## src/rtl/lifo_reverser_pkg.sv

```systemverilog
// Shared constants and FSM encoding for the LIFO frame reverser.
package lifo_reverser_pkg;

    localparam int DEFAULT_DATA_BITS    = 8;
    localparam int DEFAULT_ADDRESS_BITS = 4;

    // FILL accepts input beats, DRAIN emits them in reverse order.
    typedef enum logic {
        FILL  = 1'b0,
        DRAIN = 1'b1
    } state_t;

endpackage

```

## src/rtl/lifo_reverser_if.sv

```systemverilog
// Streaming handshake bundle: producer side (in_*) and consumer side (out_*).
// master = the environment driving beats in and accepting beats out;
// slave  = the reverser itself.
interface lifo_reverser_if
    import lifo_reverser_pkg::*;
#(
    parameter int DATA_BITS = DEFAULT_DATA_BITS
);

    logic                 in_valid;
    logic [DATA_BITS-1:0] in_data;
    logic                 in_last;
    logic                 in_ready;
    logic                 out_valid;
    logic [DATA_BITS-1:0] out_data;
    logic                 out_last;
    logic                 out_ready;

    modport master (
        output in_valid,
        output in_data,
        output in_last,
        input  in_ready,
        input  out_valid,
        input  out_data,
        input  out_last,
        output out_ready
    );

    modport slave (
        input  in_valid,
        input  in_data,
        input  in_last,
        output in_ready,
        output out_valid,
        output out_data,
        output out_last,
        input  out_ready
    );

endinterface

```

## src/rtl/lifo_store.sv

```systemverilog
// Stack storage for one frame: push writes at the stack pointer, pop moves it
// back, and the top entry is read combinationally from the registered pointer.
module lifo_store
    import lifo_reverser_pkg::*;
#(
    parameter int DATA_BITS    = DEFAULT_DATA_BITS,
    parameter int ADDRESS_BITS = DEFAULT_ADDRESS_BITS
) (
    input  logic                  clk,
    input  logic                  reset,
    input  logic                  push_i,
    input  logic [DATA_BITS-1:0]  push_data_i,
    input  logic                  pop_i,
    output logic [DATA_BITS-1:0]  top_data_o,
    output logic [ADDRESS_BITS:0] count_o
);

    localparam int DEPTH = 2 ** ADDRESS_BITS;
    localparam logic [ADDRESS_BITS:0]   CNT_ONE = (ADDRESS_BITS + 1)'(1);
    localparam logic [ADDRESS_BITS-1:0] IDX_ONE = ADDRESS_BITS'(1);

    logic [DATA_BITS-1:0]    mem_q [DEPTH];
    logic [ADDRESS_BITS:0]   sp_q;
    logic [ADDRESS_BITS:0]   sp_d;
    logic [ADDRESS_BITS-1:0] rd_idx;

    // Pointer next-state: push and pop are mutually exclusive at the caller.
    always_comb begin
        sp_d = sp_q;
        if (push_i) begin
            sp_d = sp_q + CNT_ONE;
        end else if (pop_i) begin
            sp_d = sp_q - CNT_ONE;
        end
    end

    // Stack pointer doubles as the occupancy count.
    always_ff @(posedge clk or posedge reset) begin
        if (reset) begin
            sp_q <= '0;
        end else begin
            sp_q <= sp_d;
        end
    end

    // Storage is deliberately not reset; it is unobservable while empty.
    always_ff @(posedge clk) begin
        if (push_i) begin
            mem_q[sp_q[ADDRESS_BITS-1:0]] <= push_data_i;
        end
    end

    // Top of stack is entry sp-1; the low-bit wrap maps a full pointer to DEPTH-1.
    assign rd_idx     = sp_q[ADDRESS_BITS-1:0] - IDX_ONE;
    assign top_data_o = mem_q[rd_idx];
    assign count_o    = sp_q;

endmodule

```

## src/rtl/lifo_reverser.sv

```systemverilog
// Frame reverser: collects a frame (up to 2**ADDRESS_BITS beats) in FILL, then
// replays it last-beat-first in DRAIN. Over-long frames are cut at full depth
// with a one-cycle overflow pulse; the remainder starts a new frame.
module lifo_reverser
    import lifo_reverser_pkg::*;
#(
    parameter int DATA_BITS    = DEFAULT_DATA_BITS,
    parameter int ADDRESS_BITS = DEFAULT_ADDRESS_BITS
) (
    input  logic                  clk,
    input  logic                  reset,
    lifo_reverser_if.slave        bus,
    output logic                  overflow,
    output logic [7:0]            frame_count
);

    localparam int DEPTH = 2 ** ADDRESS_BITS;
    localparam logic [ADDRESS_BITS:0] CNT_ONE       = (ADDRESS_BITS + 1)'(1);
    localparam logic [ADDRESS_BITS:0] CNT_NEAR_FULL = (ADDRESS_BITS + 1)'(DEPTH - 1);

    state_t                state_q;
    logic                  overflow_q;
    logic [7:0]            frame_count_q;
    logic [ADDRESS_BITS:0] count;
    logic                  push;
    logic                  pop;
    logic                  last_out;

    // Handshake outputs derive only from registered state (and reset for in_ready).
    assign bus.in_ready  = (state_q == FILL) && !reset;
    assign bus.out_valid = (state_q == DRAIN);
    assign last_out      = (state_q == DRAIN) && (count == CNT_ONE);
    assign bus.out_last  = last_out;

    assign push = bus.in_valid && bus.in_ready;
    assign pop  = bus.out_valid && bus.out_ready;

    lifo_store #(
        .DATA_BITS    (DATA_BITS),
        .ADDRESS_BITS (ADDRESS_BITS)
    ) u_store (
        .clk         (clk),
        .reset       (reset),
        .push_i      (push),
        .push_data_i (bus.in_data),
        .pop_i       (pop),
        .top_data_o  (bus.out_data),
        .count_o     (count)
    );

    // FSM with registered overflow pulse and completed-frame counter.
    always_ff @(posedge clk or posedge reset) begin
        if (reset) begin
            state_q       <= FILL;
            overflow_q    <= 1'b0;
            frame_count_q <= '0;
        end else begin
            overflow_q <= 1'b0;
            case (state_q)
                FILL: begin
                    if (push) begin
                        if (bus.in_last) begin
                            state_q <= DRAIN;
                        end else if (count == CNT_NEAR_FULL) begin
                            state_q    <= DRAIN;
                            overflow_q <= 1'b1;
                        end
                    end
                end
                DRAIN: begin
                    if (pop && last_out) begin
                        state_q       <= FILL;
                        frame_count_q <= frame_count_q + 8'd1;
                    end
                end
                default: state_q <= FILL;
            endcase
        end
    end

    assign overflow    = overflow_q;
    assign frame_count = frame_count_q;

endmodule

```

## src/flat_wrapper.sv

```systemverilog
// flat-port wrapper written by rule: the top's interface ports become plain ports
module lifo_reverser_flat import lifo_reverser_pkg::*;
#(
    parameter int DATA_BITS    = DEFAULT_DATA_BITS,
    parameter int ADDRESS_BITS = DEFAULT_ADDRESS_BITS
)
  (clk, reset, overflow, frame_count, bus_in_valid, bus_in_data, bus_in_last, bus_in_ready, bus_out_valid, bus_out_data, bus_out_last, bus_out_ready);
  lifo_reverser_if #(.DATA_BITS(DATA_BITS)) bus_i ();
  input  logic clk;
  input  logic reset;
  output logic overflow;
  output logic [7:0] frame_count;
  input wire logic [$bits(bus_i.in_valid)-1:0] bus_in_valid;
  input wire logic [$bits(bus_i.in_data)-1:0] bus_in_data;
  input wire logic [$bits(bus_i.in_last)-1:0] bus_in_last;
  output wire logic [$bits(bus_i.in_ready)-1:0] bus_in_ready;
  output wire logic [$bits(bus_i.out_valid)-1:0] bus_out_valid;
  output wire logic [$bits(bus_i.out_data)-1:0] bus_out_data;
  output wire logic [$bits(bus_i.out_last)-1:0] bus_out_last;
  input wire logic [$bits(bus_i.out_ready)-1:0] bus_out_ready;
  assign bus_i.in_valid = bus_in_valid;
  assign bus_i.in_data = bus_in_data;
  assign bus_i.in_last = bus_in_last;
  assign bus_in_ready = bus_i.in_ready;
  assign bus_out_valid = bus_i.out_valid;
  assign bus_out_data = bus_i.out_data;
  assign bus_out_last = bus_i.out_last;
  assign bus_i.out_ready = bus_out_ready;
  lifo_reverser #(.DATA_BITS(DATA_BITS), .ADDRESS_BITS(ADDRESS_BITS)) u_core (.clk(clk), .reset(reset), .bus(bus_i), .overflow(overflow), .frame_count(frame_count));
endmodule
```

## config.mk

```make
export PLATFORM = ihp-sg13g2
export DESIGN_NAME = lifo_reverser_flat
export DESIGN_NICKNAME = d
export VERILOG_FILES = /design/src/rtl/lifo_reverser_pkg.sv /design/src/rtl/lifo_reverser_if.sv /design/src/rtl/lifo_store.sv /design/src/rtl/lifo_reverser.sv /design/src/flat_wrapper.sv
export SDC_FILE = /design/constraint.sdc
export NUM_CORES = 1
export LEC_CHECK = 0
export BUFFER_PORTS_ARGS = -buffer_cell sg13g2_buf_2
export CAP_MARGIN = 10
export CELL_PAD_IN_SITES_DETAIL_PLACEMENT = 1
export CELL_PAD_IN_SITES_GLOBAL_PLACEMENT = 1
export CORE_UTILIZATION = 46
export CTS_CLUSTER_DIAMETER = 40
export CTS_CLUSTER_SIZE = 7
export DETAILED_ROUTE_END_ITERATION = 7
export PLACE_DENSITY_LB_ADDON = 0.1
export SLEW_MARGIN = 15
export SYNTH_ARGS = -nofsm -noshare
export SYNTH_HDL_FRONTEND = slang
export SYNTH_SLANG_ARGS = --single-unit
```

## constraint.sdc

```tcl
create_clock -name clk -period 1.1 [get_ports clk]
set_input_delay 0.165 -clock clk [delete_from_list [all_inputs] [get_ports clk]]
set_output_delay 0.165 -clock clk [all_outputs]
set_load 0.02 [all_outputs]
```

After elaboration in Yosys (flattened, before gate mapping) --
Memory sizes are Yosys's and may differ from the RTL's. Index checks and enable logic that the tools add are counted.
Cells by class: add/subtract/negate cells 4, equality and inequality tests 2, multiplexer cells 12, bitwise logic cells 1, reduce and logical (&&, ||, !) cells 8
Operators by type and width (count):
- $mux W5 | 2
- $mux W1 | 9
- $add A8 B1 Y8 const B | 1
- $add A5 B1 Y5 const B | 1
- $eq A5 B1 Y1 const B | 1
- $eq A5 B4 Y1 const B | 1
- $logic_and A1 B1 Y1 | 5
- $sub A5 B1 Y5 const B | 1
- $sub A4 B1 Y4 const B | 1
- $pmux W1 S2 | 1
- $reduce_and A2 Y1 | 1
- $reduce_bool A2 Y1 | 1
- $logic_not A1 Y1 | 1
- $not A1 Y1 | 1
Storage, ports and cells: bits in registers 15, memory bits (writable) 128, input bits 13, output and inout port bits 20, memories 1
Memory list:
- u_core.u_store.mem_q | depth 16, bits a word 8, rd ports 1, clocked after Yosys merged registers in 0, wr ports 1, RTL line lifo_store.sv:22 | logic [DATA_BITS-1:0] mem_q [DEPTH];

Logic depth before layout (Yosys ltp) --
Gate-level depths: netlist of the first run.
word-level depth 5, depth in mapped cells 7

By module --
A second synthesis of the first run with hierarchy kept.
Unflattened totals: cells, all modules 543, area, all modules 12528.1 um^2
By module, submodules not included:
- lifo_store | instances 1, cells each 499, area an instance 11668.1 um^2
- lifo_reverser | instances 1, cells each 44, area an instance 860.0 um^2

Worst setup path after synthesis of the first run --
Ideal clock, no wire load.
kind register -> output, start register u_core.u_store.sp_q[1] (netlist: u_core.u_store.count_o[1]), end output bus_out_data[6], data arrival time 1.149 ns, data required time 0.935 ns, path slack -0.214 ns, cell stages (with the launch flop) 7, path buffers 2, cells stage by stage dfrbpq_1 buf_16 nor3_2 xnor2_1 buf_8 o21ai_1 a221oi_1
On the way: longest elaborated chain between the ends 2
RTL lines:
- from (decl) | RTL line lifo_store.sv:23 | logic [ADDRESS_BITS:0] sp_q;
- from (signal assigned) | RTL line lifo_store.sv:42 | sp_q <= sp_d;
- $sub A4 B1 Y4 | RTL line lifo_store.sv:54 | assign rd_idx = sp_q[ADDRESS_BITS-1:0] - IDX_ONE;
- $mem_v2 Z16 W8
- to (decl) | RTL line flat_wrapper.sv:18 | output wire logic [$bits(bus_i.out_data)-1:0] bus_out_data;
Every way passes these cells.

Final worst setup path of the first run --
Same ends and word-level chain as after synthesis.

==> metrics, run 1 <==
fillers=1,408; setup repair after global routing missed its margin=true; clk sinks=143; area share of the largest cell type after synthesis=57.23%; critical path class=reg -> out; top cells by area, synth=dfrbpq_1 57%, mux2_1 19%, mux4_1 9.3%, buf_1 1.5%, buf_2 1.4%; CP Capture Type=output port; post-synth top area cell=dfrbpq_1; #FFs+latches synth=approximately 140; Power Total=0.02349 W; fraction of layout cells with a size suffix above 1=22.97%; VDD IR max=roughly 18,000 µV; Avg WL per Cell=31.34 µm; sequential area share after synthesis=57.23%; Metal4 Use GR=0%; Metal2 Usage GRT=roughly a fifth; Yosys cell types=34; Area Growth Syn to Fin=33.64%; IO Port Bufs=32; Main synth FF type=dfrbpq_1; final worst path period share=156.1%; drt first pass iters=4; CTS root buf=buf_8; Initial Utilization=47.39%; Well Taps=0; mapped cell area=between 10,000 and 15,000 µm²; Hold Fails Final Rpt=0; initial antenna violation count=0; row count=42; busiest grt layer=Metal2; final WL=24,290 µm; CTS Buf Count=between 40 and 50; ANT nets after route=0; Max Fclk=582.2 MHz; Arr. time, crit path=1.55 ns; vias=4,499; Worst EP required=0.94 ns; syn_area_per_cell=25.45 µm²; pins over their fanout limit=1; Setup WS post-layout=-0.6175 ns; CP Max Fanout=6; Metal3 usage=13.14%; total track usage=around 8.4%; final core utilization=63.33%; Die X-Extent=198.1 µm; grt total ovfl=0; Max-slew headroom=90.74%; critical path startpoint category=flip-flop; Clk Latency, worst-skew pair=0.38 ns; MaxCap Viol Count=0; wire length of the first global-routing pass=36,800 µm; IO Count=33; Antenna diodes=0; # setup viols final=117; failing checks=max-fanout violations, negative setup slack; fin nets=775; actual slew at the worst max-slew pin=0.2321 ns; die area=39,260 µm²; area occupied by multi-input gates=approximately 4800 µm²; RePlAce Congestion=0.4568; status=finished with violations; core area=25,830 µm²; Synthesis Warnings=1; Worst Clk Skew=0.01259 ns; Hold Crit Class=in -> reg; Max Buffers Root-to-Sink=3; post-DP HPWL=16,940 µm; vias per inst=just under 6; power per cell area=between 1000 and 1500 nW/µm²; H-tree levels=5; Post-route DRC=0; top-count cell post-synth=dfrbpq_1; Gate Count Post-Synth=roughly 480; leakage power=665.6 nW; Final TNS setup=-11.77 ns; largest net degree at the start of global routing=17; Slew Limit Fails=0; DRT iter0 DRCs=192; CTS clk-pin slew, worst paths=0.03 ns; CTS tree=built; FF+latch area=roughly 7000 µm²; die height=198.1 µm; vias in the first global route=around 5,000; min Tclk post-route=1.718 ns; Synth top cells by count=143 x dfrbpq_1, 131 x mux2_1, 30 x mux4_1
[layout make-up]
class | instances | share of cell area, %
Clock buffer | 49 | 9.194
Sequential cell | 143 | 42.86
Tie cell | 128 | 5.678
Multi-Input combinational cell | 278 | 29.27
Clock inverter | 15 | 0.4991
Timing Repair Buffer | 152 | 12.13
Inverter | 10 | 0.3660
[what timing repair did]
action                                 4_1_cts  5_1_grt
setup buffers                               14       14
pin swaps                                   14       20
setup endpoints to repair                  147      149
endpoints found under the hold margin        4        1
gates resized for setup                     45       25
hold buffers                                 3        1
[routing by layer]
metal	wire length [µm]	up-vias
Metal1	-	2316
Metal2	13460	2116
Metal3	10500	67
Metal4	325	0
Metal5	0	-
[path summary, 6_finish.rpt]
check,start,end,slack [ns],depth (start not counted)
worst max-delay path,u_core.u_store.count_o[1],bus_out_data[6],-0.62,6
worst min-delay path,bus_in_data[3],u_core.u_store.mem_q[14][3],0.03,2
worst max register to register,u_core.u_store.count_o[0],u_core.frame_count[7],-0.23,9
worst min register to register,u_core.frame_count[7],u_core.frame_count[7],0.28,1
max in group asynchronous,reset,u_core.frame_count[4],0.68,4
min in group asynchronous,reset,u_core.u_store.count_o[2],0.21,3
[registers in the layout (all words and copies together), names as in the netlist]
register                count
u_core.u_store.mem_q      128
u_core.frame_count          8
u_core.u_store.count_o      5
u_core.bus.out_valid        1
u_core.overflow             1
[cell families after synthesis]
family / Yosys count / synth area share [%]
multiplexers: 161 / 28.75
AO/OA/AOI/OAI: 29 / 2.429
buffers and inverters: 59 / 4.269
flip-flops: 143 / 57.23
AND/OR/NAND/NOR: 73 / 5.484
XOR/XNOR: 15 / 1.779
other: 1 / 0.05929
[power by group]
group | total, W | switching, W | internal, W
registers | 0.0102 | 0.000671 | 0.00953
clock network | 0.00623 | 0.00188 | 0.00435
logic | 0.00706 | 0.00282 | 0.00424
total | 0.0235 | 0.00538 | 0.0181
[through the flow]
| step | cell area, µm² | hold WS [ns] | setup slack (ns) | std cells |
|---|---|---|---|---|
| after floorplan | 13180 | 0.2231 | -0.1896 | 608 |
| after global placement | 14120 | 0.2708 | -0.1568 | 685 |
| after detailed placement | 14120 | 0.2751 | -0.1849 | 685 |
| final | 16360 | 0.03061 | -0.6175 | 775 |
| after global routing | 16360 | 0.0009144 | -0.7268 | 775 |
| after CTS | 16130 | 0.01248 | -0.5669 | 764 |
[worst max-delay path, stage by stage (launching register included)]
cell	delay, ns
dfrbpq_2	0.21
nor3_2	0.13
xnor2_1	0.19
buf_8	0.13
o21ai_1	0.11
a221oi_1	0.25
buf_2	0.17
[placed cells by master, fill, tap and decap left out, drive strengths merged, types with 2 or more instances in the layout]
master / n
dlygate4sd3: 4
nor2b: 8
nand2b: 10
nand2: 20
buf: 197
xor2: 5
xnor2: 10
inv: 25
a22oi: 5
nor3: 10
nand3: 6
mux2: 131
o21ai: 17
dfrbpq: 143
a221oi: 4
mux4: 30
tiehi: 128
nor2: 12
a21oi: 2
Note: power is estimated with default switching activity, not from simulation.
==> run 2, diff against run 1 <==
- HOLD_SLACK_MARGIN: not set -> 0.15
==> run 2 against run 1 <==
Compared with the run above: the flow still finishes with violations (max-fanout violations, negative setup slack); global-route usage hardly changed; clock power about the same; hold slack improved by 0.18 ns; cell count rose by 0.77%; clock-buffer cell count unchanged; sequential share of layout area shrank 0.26 points; setup slack worse by 0.0020 ns; die area unchanged; critical path depth did not move; register-to-register slack about the same; critical path type unchanged; largest power group unchanged.
==> metrics, run 2 (synthesized netlist as in run 1, its figures left out) <==
IO Count=33 (unchanged); Initial Utilization=47.39% (unchanged); Worst EP required=0.94 ns (about the same); failing checks=max-fanout violations, negative setup slack; Die X-Extent=198.1 µm (unchanged); final std cells w/o fill=781 (+0.77%); vias per inst=5.785 (-0.35%); RePlAce Congestion=0.4568 (unchanged); ANT nets after route=0 (unchanged); commonest non-fill, non-tap cell in the layout=dfrbpq_1; power per cell area=1429 nW/µm² (-0.47%); Antenna diodes=0 (unchanged); Max Fclk=581.6 MHz (-0.11%); IO Port Bufs=32 (unchanged); Clk Latency, worst-skew pair=0.38 ns (about the same); Max-slew headroom=90.94% (+0.20 points); Power Total=0.02352 W (+0.12%); Post-route DRC=0 (unchanged); critical path class=reg -> out; Final TNS setup=-12.11 ns (-0.3446 ns); pins over their fanout limit=1 (unchanged); Metal2 WL=13,640 µm (+1.3%); final WL=24,400 µm (+0.44%); Well Taps=0 (unchanged); status=finished with violations; final core utilization=63.71% (+0.38 points); die area=39,260 µm² (unchanged); core area=25,830 µm² (unchanged); drt first pass iters=4 (unchanged); CP Max Fanout=6 (unchanged); wire length on Metal3=10,480 µm (-0.19%); Avg WL per Cell=31.24 µm (-0.33%); CP Capture Type=output port; largest net degree at the start of global routing=17 (unchanged); CTS tree=built; row count=42 (unchanged); dpl cells=685 (unchanged); actual slew at the worst max-slew pin=0.2272 ns (-0.004906 ns); clk sinks=143 (unchanged); Hold Crit Class=in -> async; fillers=1,402 (-0.43%); initial antenna violation count=0 (unchanged); leakage power=661.3 nW (-0.65%); grt total ovfl=0 (unchanged); fraction of layout cells with a size suffix above 1=22.79% (-0.18 points); critical path startpoint category=flip-flop; H-tree levels=5 (unchanged); DRT iter0 DRCs=196 (+2.1%); fin nets=781 (+0.77%); MaxCap Viol Count=0 (unchanged); reg2reg path depth=9 (unchanged); Worst R2R End=u_core.frame_count[7]; max reg flops=128 (unchanged); top sig layer=Metal4; Metal4 routed WL=275 µm (-15%); vias in the first global route=5,000 (+0.54%); Area Growth Syn to Fin=34.44%; WHS=0.2093 ns (+0.1787 ns); CTS Buf Count=49 (unchanged); vias=4,518 (+0.42%); Setup WS post-layout=-0.6195 ns (-0.001960 ns); Arr. time, crit path=1.55 ns (about the same); VDD IR max=18,080 µV (+0.67%); CTS clk-pin slew, worst paths=0.03 ns (about the same); final worst path period share=156.3% (+0.18 points); setup repair after global routing missed its margin=true; # setup viols final=116 (-0.85%); Slew Limit Fails=0 (unchanged); FF-to-FF setup slack=-0.23 ns (about the same); CTS root buf=buf_8; Max Buffers Root-to-Sink=3 (unchanged); min Tclk post-route=1.720 ns (+0.001960 ns); post-DP HPWL=16,940 µm (unchanged); die height=198.1 µm (unchanged); total track usage=8.385% (+0.020 points); commonest non-fill, non-tap cells in the layout=139 x dfrbpq_1, 131 x mux2_1, 128 x tiehi; RR Startpoint=u_core.u_store.count_o[0]; Worst Clk Skew=0.01248 ns (-0.0001097 ns); worst setup path endpoint=bus_out_data[1]; wire length of the first global-routing pass=36,940 µm (+0.37%); Hold Fails Final Rpt=0 (unchanged); Worst Setup SP=u_core.u_store.count_o[1]
## run 2: changes by cell type in the layout (fill, tap and decap cells not counted)
cell,previous run,this run
dlygate4sd3_1,4,10
## run 2: cell type report
| class | instances | area, µm² | share of cell area, % |
|---|---|---|---|
| tie cells | 128 | 929.0 | 5.644 |
| flip-flops and latches | 143 | 7013 | 42.61 |
| repair buffers | 158 | 2083 | 12.66 |
| clock buffers | 49 | 1504 | 9.139 |
| multi-input cells | 278 | 4788 | 29.09 |
| inverters | 10 | 59.88 | 0.3638 |
| clock inverters | 15 | 81.65 | 0.4961 |
## run 2: report_power, final
part,internal [W],switching [W]
clock network,0.00435,0.00189
logic,0.00425,0.00283
registers,0.00953,0.000676
## run 2: worst min path at each step
| stage | to | slack (ns) | depth (start not counted) |
|---|---|---|---|
| 2_1_floorplan | u_core.overflow | 0.22 | 1 |
| 3_3_place_gp | u_core.frame_count[7] | 0.27 | 1 |
| 3_5_place_dp | u_core.frame_count[7] | 0.28 | 1 |
| 4_1_cts | u_core.u_store.count_o[2] | 0.20 | 3 |
| 5_1_grt | u_core.u_store.count_o[2] | 0.19 | 3 |
| 6_report | u_core.u_store.count_o[2] | 0.21 | 3 |
## run 2: per-stage QoR
| step | instance area [µm²] | setup WS, ns |
|---|---|---|
| after floorplan | 13180 | -0.1896 |
| after global placement | 14120 | -0.1568 |
| after detailed placement | 14120 | -0.1849 |
| after CTS | 16240 | -0.5669 |
| after global routing | 16460 | -0.7268 |
| final | 16460 | -0.6195 |
## run 2: what timing repair did
item / CTS / global route
pin swaps: 14 / 20
resized for setup: 45 / 25
hold buffers: 10 / 0
setup endpoints to repair: 147 / 149
gates cloned: 0 / 0
setup buffers: 14 / 14
endpoints found under the hold margin: 36 / 0
## run 2: worst max-delay path, cell delays in order, from the launching register on
cell,delay [ns]
dfrbpq_2,0.21
nor3_2,0.13
xnor2_1,0.19
buf_8,0.13
o21ai_1,0.14
a221oi_1,0.23
buf_2,0.16
## run 2: layer usage
layer	vias up	global-route usage [%]
Metal2	2126	21.24
Metal1	2330	-
Metal4	0	0
Metal3	62	13.14
Metal5	-	0
==> run 3, diff against run 2 <==
- ABC_CLOCK_PERIOD_IN_PS: not set -> 1100
- SETUP_SLACK_MARGIN: not set -> 0.1
==> run 3 against run 2 <==
Compared with the run above: the run still ends with max-fanout violations, negative setup slack unresolved; first-iteration DRC count decreased by 14%; largest power group unchanged; core utilization increased by 0.54 points; via count increased by 0.35%; global-route usage increased by 0.11 points; clock power hardly changed; combinational power down 3.7%; sequential share of layout area shrank 0.36 points; largest cell class unchanged; setup slack gained 0.039 ns; cell count rose by 1.8%; cell area grew 0.85%; hold slack worse by 0.043 ns.
==> metrics, run 3 (synthesized netlist as in run 1, its figures left out) <==
status=finished with violations; failing checks=max-fanout violations, negative setup slack; Internal Power=0.01794 W (-1.0%); CP Capture Type=output port; Initial Utilization=47.39% (unchanged); critical path startpoint category=flip-flop; RePlAce Congestion=0.4495 (-1.6%); IO Count=33 (unchanged); vias per inst=5.703 (-1.4%); fin area=16,600 µm² (+0.85%); final core utilization=64.25% (+0.54 points); Avg WL per Cell=30.65 µm (-1.9%); Hold Crit Class=in -> reg; min Tclk post-route=1.680 ns (-0.03912 ns); pins over their fanout limit=1 (unchanged); Clk Latency, worst-skew pair=0.37 ns (about the same); crit path cell chain=buf_1, nor3_2, xnor2_1, buf_8, buf_1, buf_8, mux4_1, buf_2; final worst path period share=152.8% (-3.6 points); die height=198.1 µm (unchanged); CTS tree=built; fin nets=795 (+1.8%); core area=25,830 µm² (unchanged); Antenna diodes=0 (unchanged); max reg flops=128 (unchanged); CP Max Fanout=8 (+2); fraction of layout cells with a size suffix above 1=23.90% (+1.1 points); total track usage=8.496% (+0.11 points); CTS clk-pin slew, worst paths=0.03 ns (about the same); # setup viols final=118 (+1.7%); wire length of the first global-routing pass=37,370 µm (+1.2%); RR Startpoint=u_core.u_store.count_o[0]; Comb pwr share=29.3% (-0.8 points); grt total ovfl=0 (unchanged); Well Taps=0 (unchanged); Worst R2R End=u_core.frame_count[7]; largest net degree at the start of global routing=17 (unchanged); final WL=24,370 µm (-0.11%); Area Growth Syn to Fin=35.59%; actual slew at the worst max-slew pin=0.2150 ns (-0.01224 ns); Max Buffers Root-to-Sink=3 (unchanged); Die X-Extent=198.1 µm (unchanged); register share of total power=43.8% (+0.4 points); critical path class=reg -> out; leakage power=647.7 nW (-2.0%); Arr. time, crit path=1.52 ns (-0.03 ns); DRT iter0 DRCs=169 (-14%); VDD IR max=14,340 µV (-21%); Post-route DRC=0 (unchanged); post-DP HPWL=17,190 µm (+1.5%); drt first pass iters=4 (unchanged); Hold EP=u_core.bus.out_valid; commonest non-fill, non-tap cells in the layout=139 x dfrbpq_1, 131 x mux2_1, 128 x tiehi; Crit. path cell count=8 (+2); hold path start=bus_in_valid; power per cell area=1401 nW/µm² (-2.0%); Setup WS post-layout=-0.5804 ns (+0.03912 ns); reg2reg path depth=10 (+1); CTS Buf Count=49 (unchanged); CTS root buf=buf_8; IO Port Bufs=32 (unchanged); NetSw=0.005316 W (-1.5%); Max Fclk=595.1 MHz (+2.3%); Clock power frac=26.9% (+0.4 points); Worst Clk Skew=0.008140 ns (-0.004345 ns); Max stage delay on crit path=0.20 ns (-0.03 ns); Worst EP required=0.94 ns (about the same); commonest non-fill, non-tap cell in the layout=dfrbpq_1; switching part of the total power=22.86% (-0.082 points); worst path buffer plus inverter count=5 (+3); MaxCap Viol Count=0 (unchanged); ANT nets after route=0 (unchanged); FF-to-FF setup slack=-0.25 ns (-0.02 ns); setup repair after global routing missed its margin=true; pre-CTS setup slack=-0.2434 ns (-0.05850 ns); initial antenna violation count=0 (unchanged); Top Family by Delay on Critical Path=buffers and inverters; Worst path slowest cell=dfrbpq_2; die area=39,260 µm² (unchanged); WHS Path Cells=4; Hold Fails Final Rpt=0 (unchanged); H-tree levels=5 (unchanged); clk sinks=143 (unchanged); Slew Limit Fails=0 (unchanged); vias=4,534 (+0.35%); Max-slew headroom=91.43% (+0.49 points); vias in the first global route=5,047 (+0.94%); row count=42 (unchanged); Placed Area=14,230 µm² (+0.74%)
[run 3: per-stage QoR]
stage	hold slack [ns]	power, W	std cells	setup TNS (ns)
after CTS	0.1481	0.02319	785	-9.724
final	0.1666	0.02326	795	-14.35
after global routing	0.1523	0.02422	795	-22.85
after floorplan	0.2231	0.01434	608	-0.9867
after global placement	0.2708	0.01632	694	-8.792
after detailed placement	0.2806	0.01646	694	-12.23
[run 3: metal layers]
metal   vias up  wire length [µm]  track usage [%]
Metal2     2127             13730            22.09
Metal5        -                 0                0
Metal1     2357                 -                -
Metal4        0               415                0
Metal3       50             10220            12.87
[run 3: layout make-up]
| type | instances | area (µm²) |
|---|---|---|
| Sequential cell | 143 | 7013 |
| Multi-Input combinational cell | 278 | 4783 |
| Timing Repair Buffer | 172 | 2230 |
| Clock inverter | 15 | 81.65 |
| Clock buffer | 49 | 1504 |
| Tie cell | 128 | 929.0 |
| Inverter | 10 | 58.06 |
| Fill cell | 1428 | 9235 |
[run 3: timing repair]
item,4_1_cts,5_1_grt
endpoints found under the setup margin,150,151
pin swaps,17,10
gates resized for setup,57,10
setup buffers,16,10
endpoints found under the hold margin,34,0
hold buffers,11,0
[run 3: worst register-to-register path: stages, from the launching register on]
cell and delay [ns]:
dfrbpq_2 0.19, buf_4 0.10, buf_8 0.09, buf_8 0.08, nor2b_2 0.12, buf_1 0.09, nand4_1 0.09, buf_2 0.12
nor3_2 0.12, nand3_1 0.12, xnor2_1 0.11
[run 3: power groups by stage]
stage	logic [W]	clock network, W	registers [W]
2_1_floorplan	0.00434	0	0.0100
3_3_place_gp	0.00613	0	0.0102
3_5_place_dp	0.00621	0	0.0103
4_1_cts	0.00667	0.00632	0.0102
5_1_grt	0.00729	0.00661	0.0103
6_report	0.00682	0.00626	0.0102
[run 3: how the worst max path moves through the flow]
stage,startpoint,endpoint
after floorplan,u_core.u_store.count_o[1],bus_out_data[6]
after global placement,u_core.u_store.count_o[0],u_core.u_store.mem_q[5][0]
after detailed placement,u_core.u_store.count_o[0],u_core.u_store.mem_q[5][6]
after CTS,u_core.u_store.count_o[0],bus_out_data[6]
after global routing,u_core.u_store.count_o[0],bus_out_data[6]
final,u_core.u_store.count_o[1],bus_out_data[4]
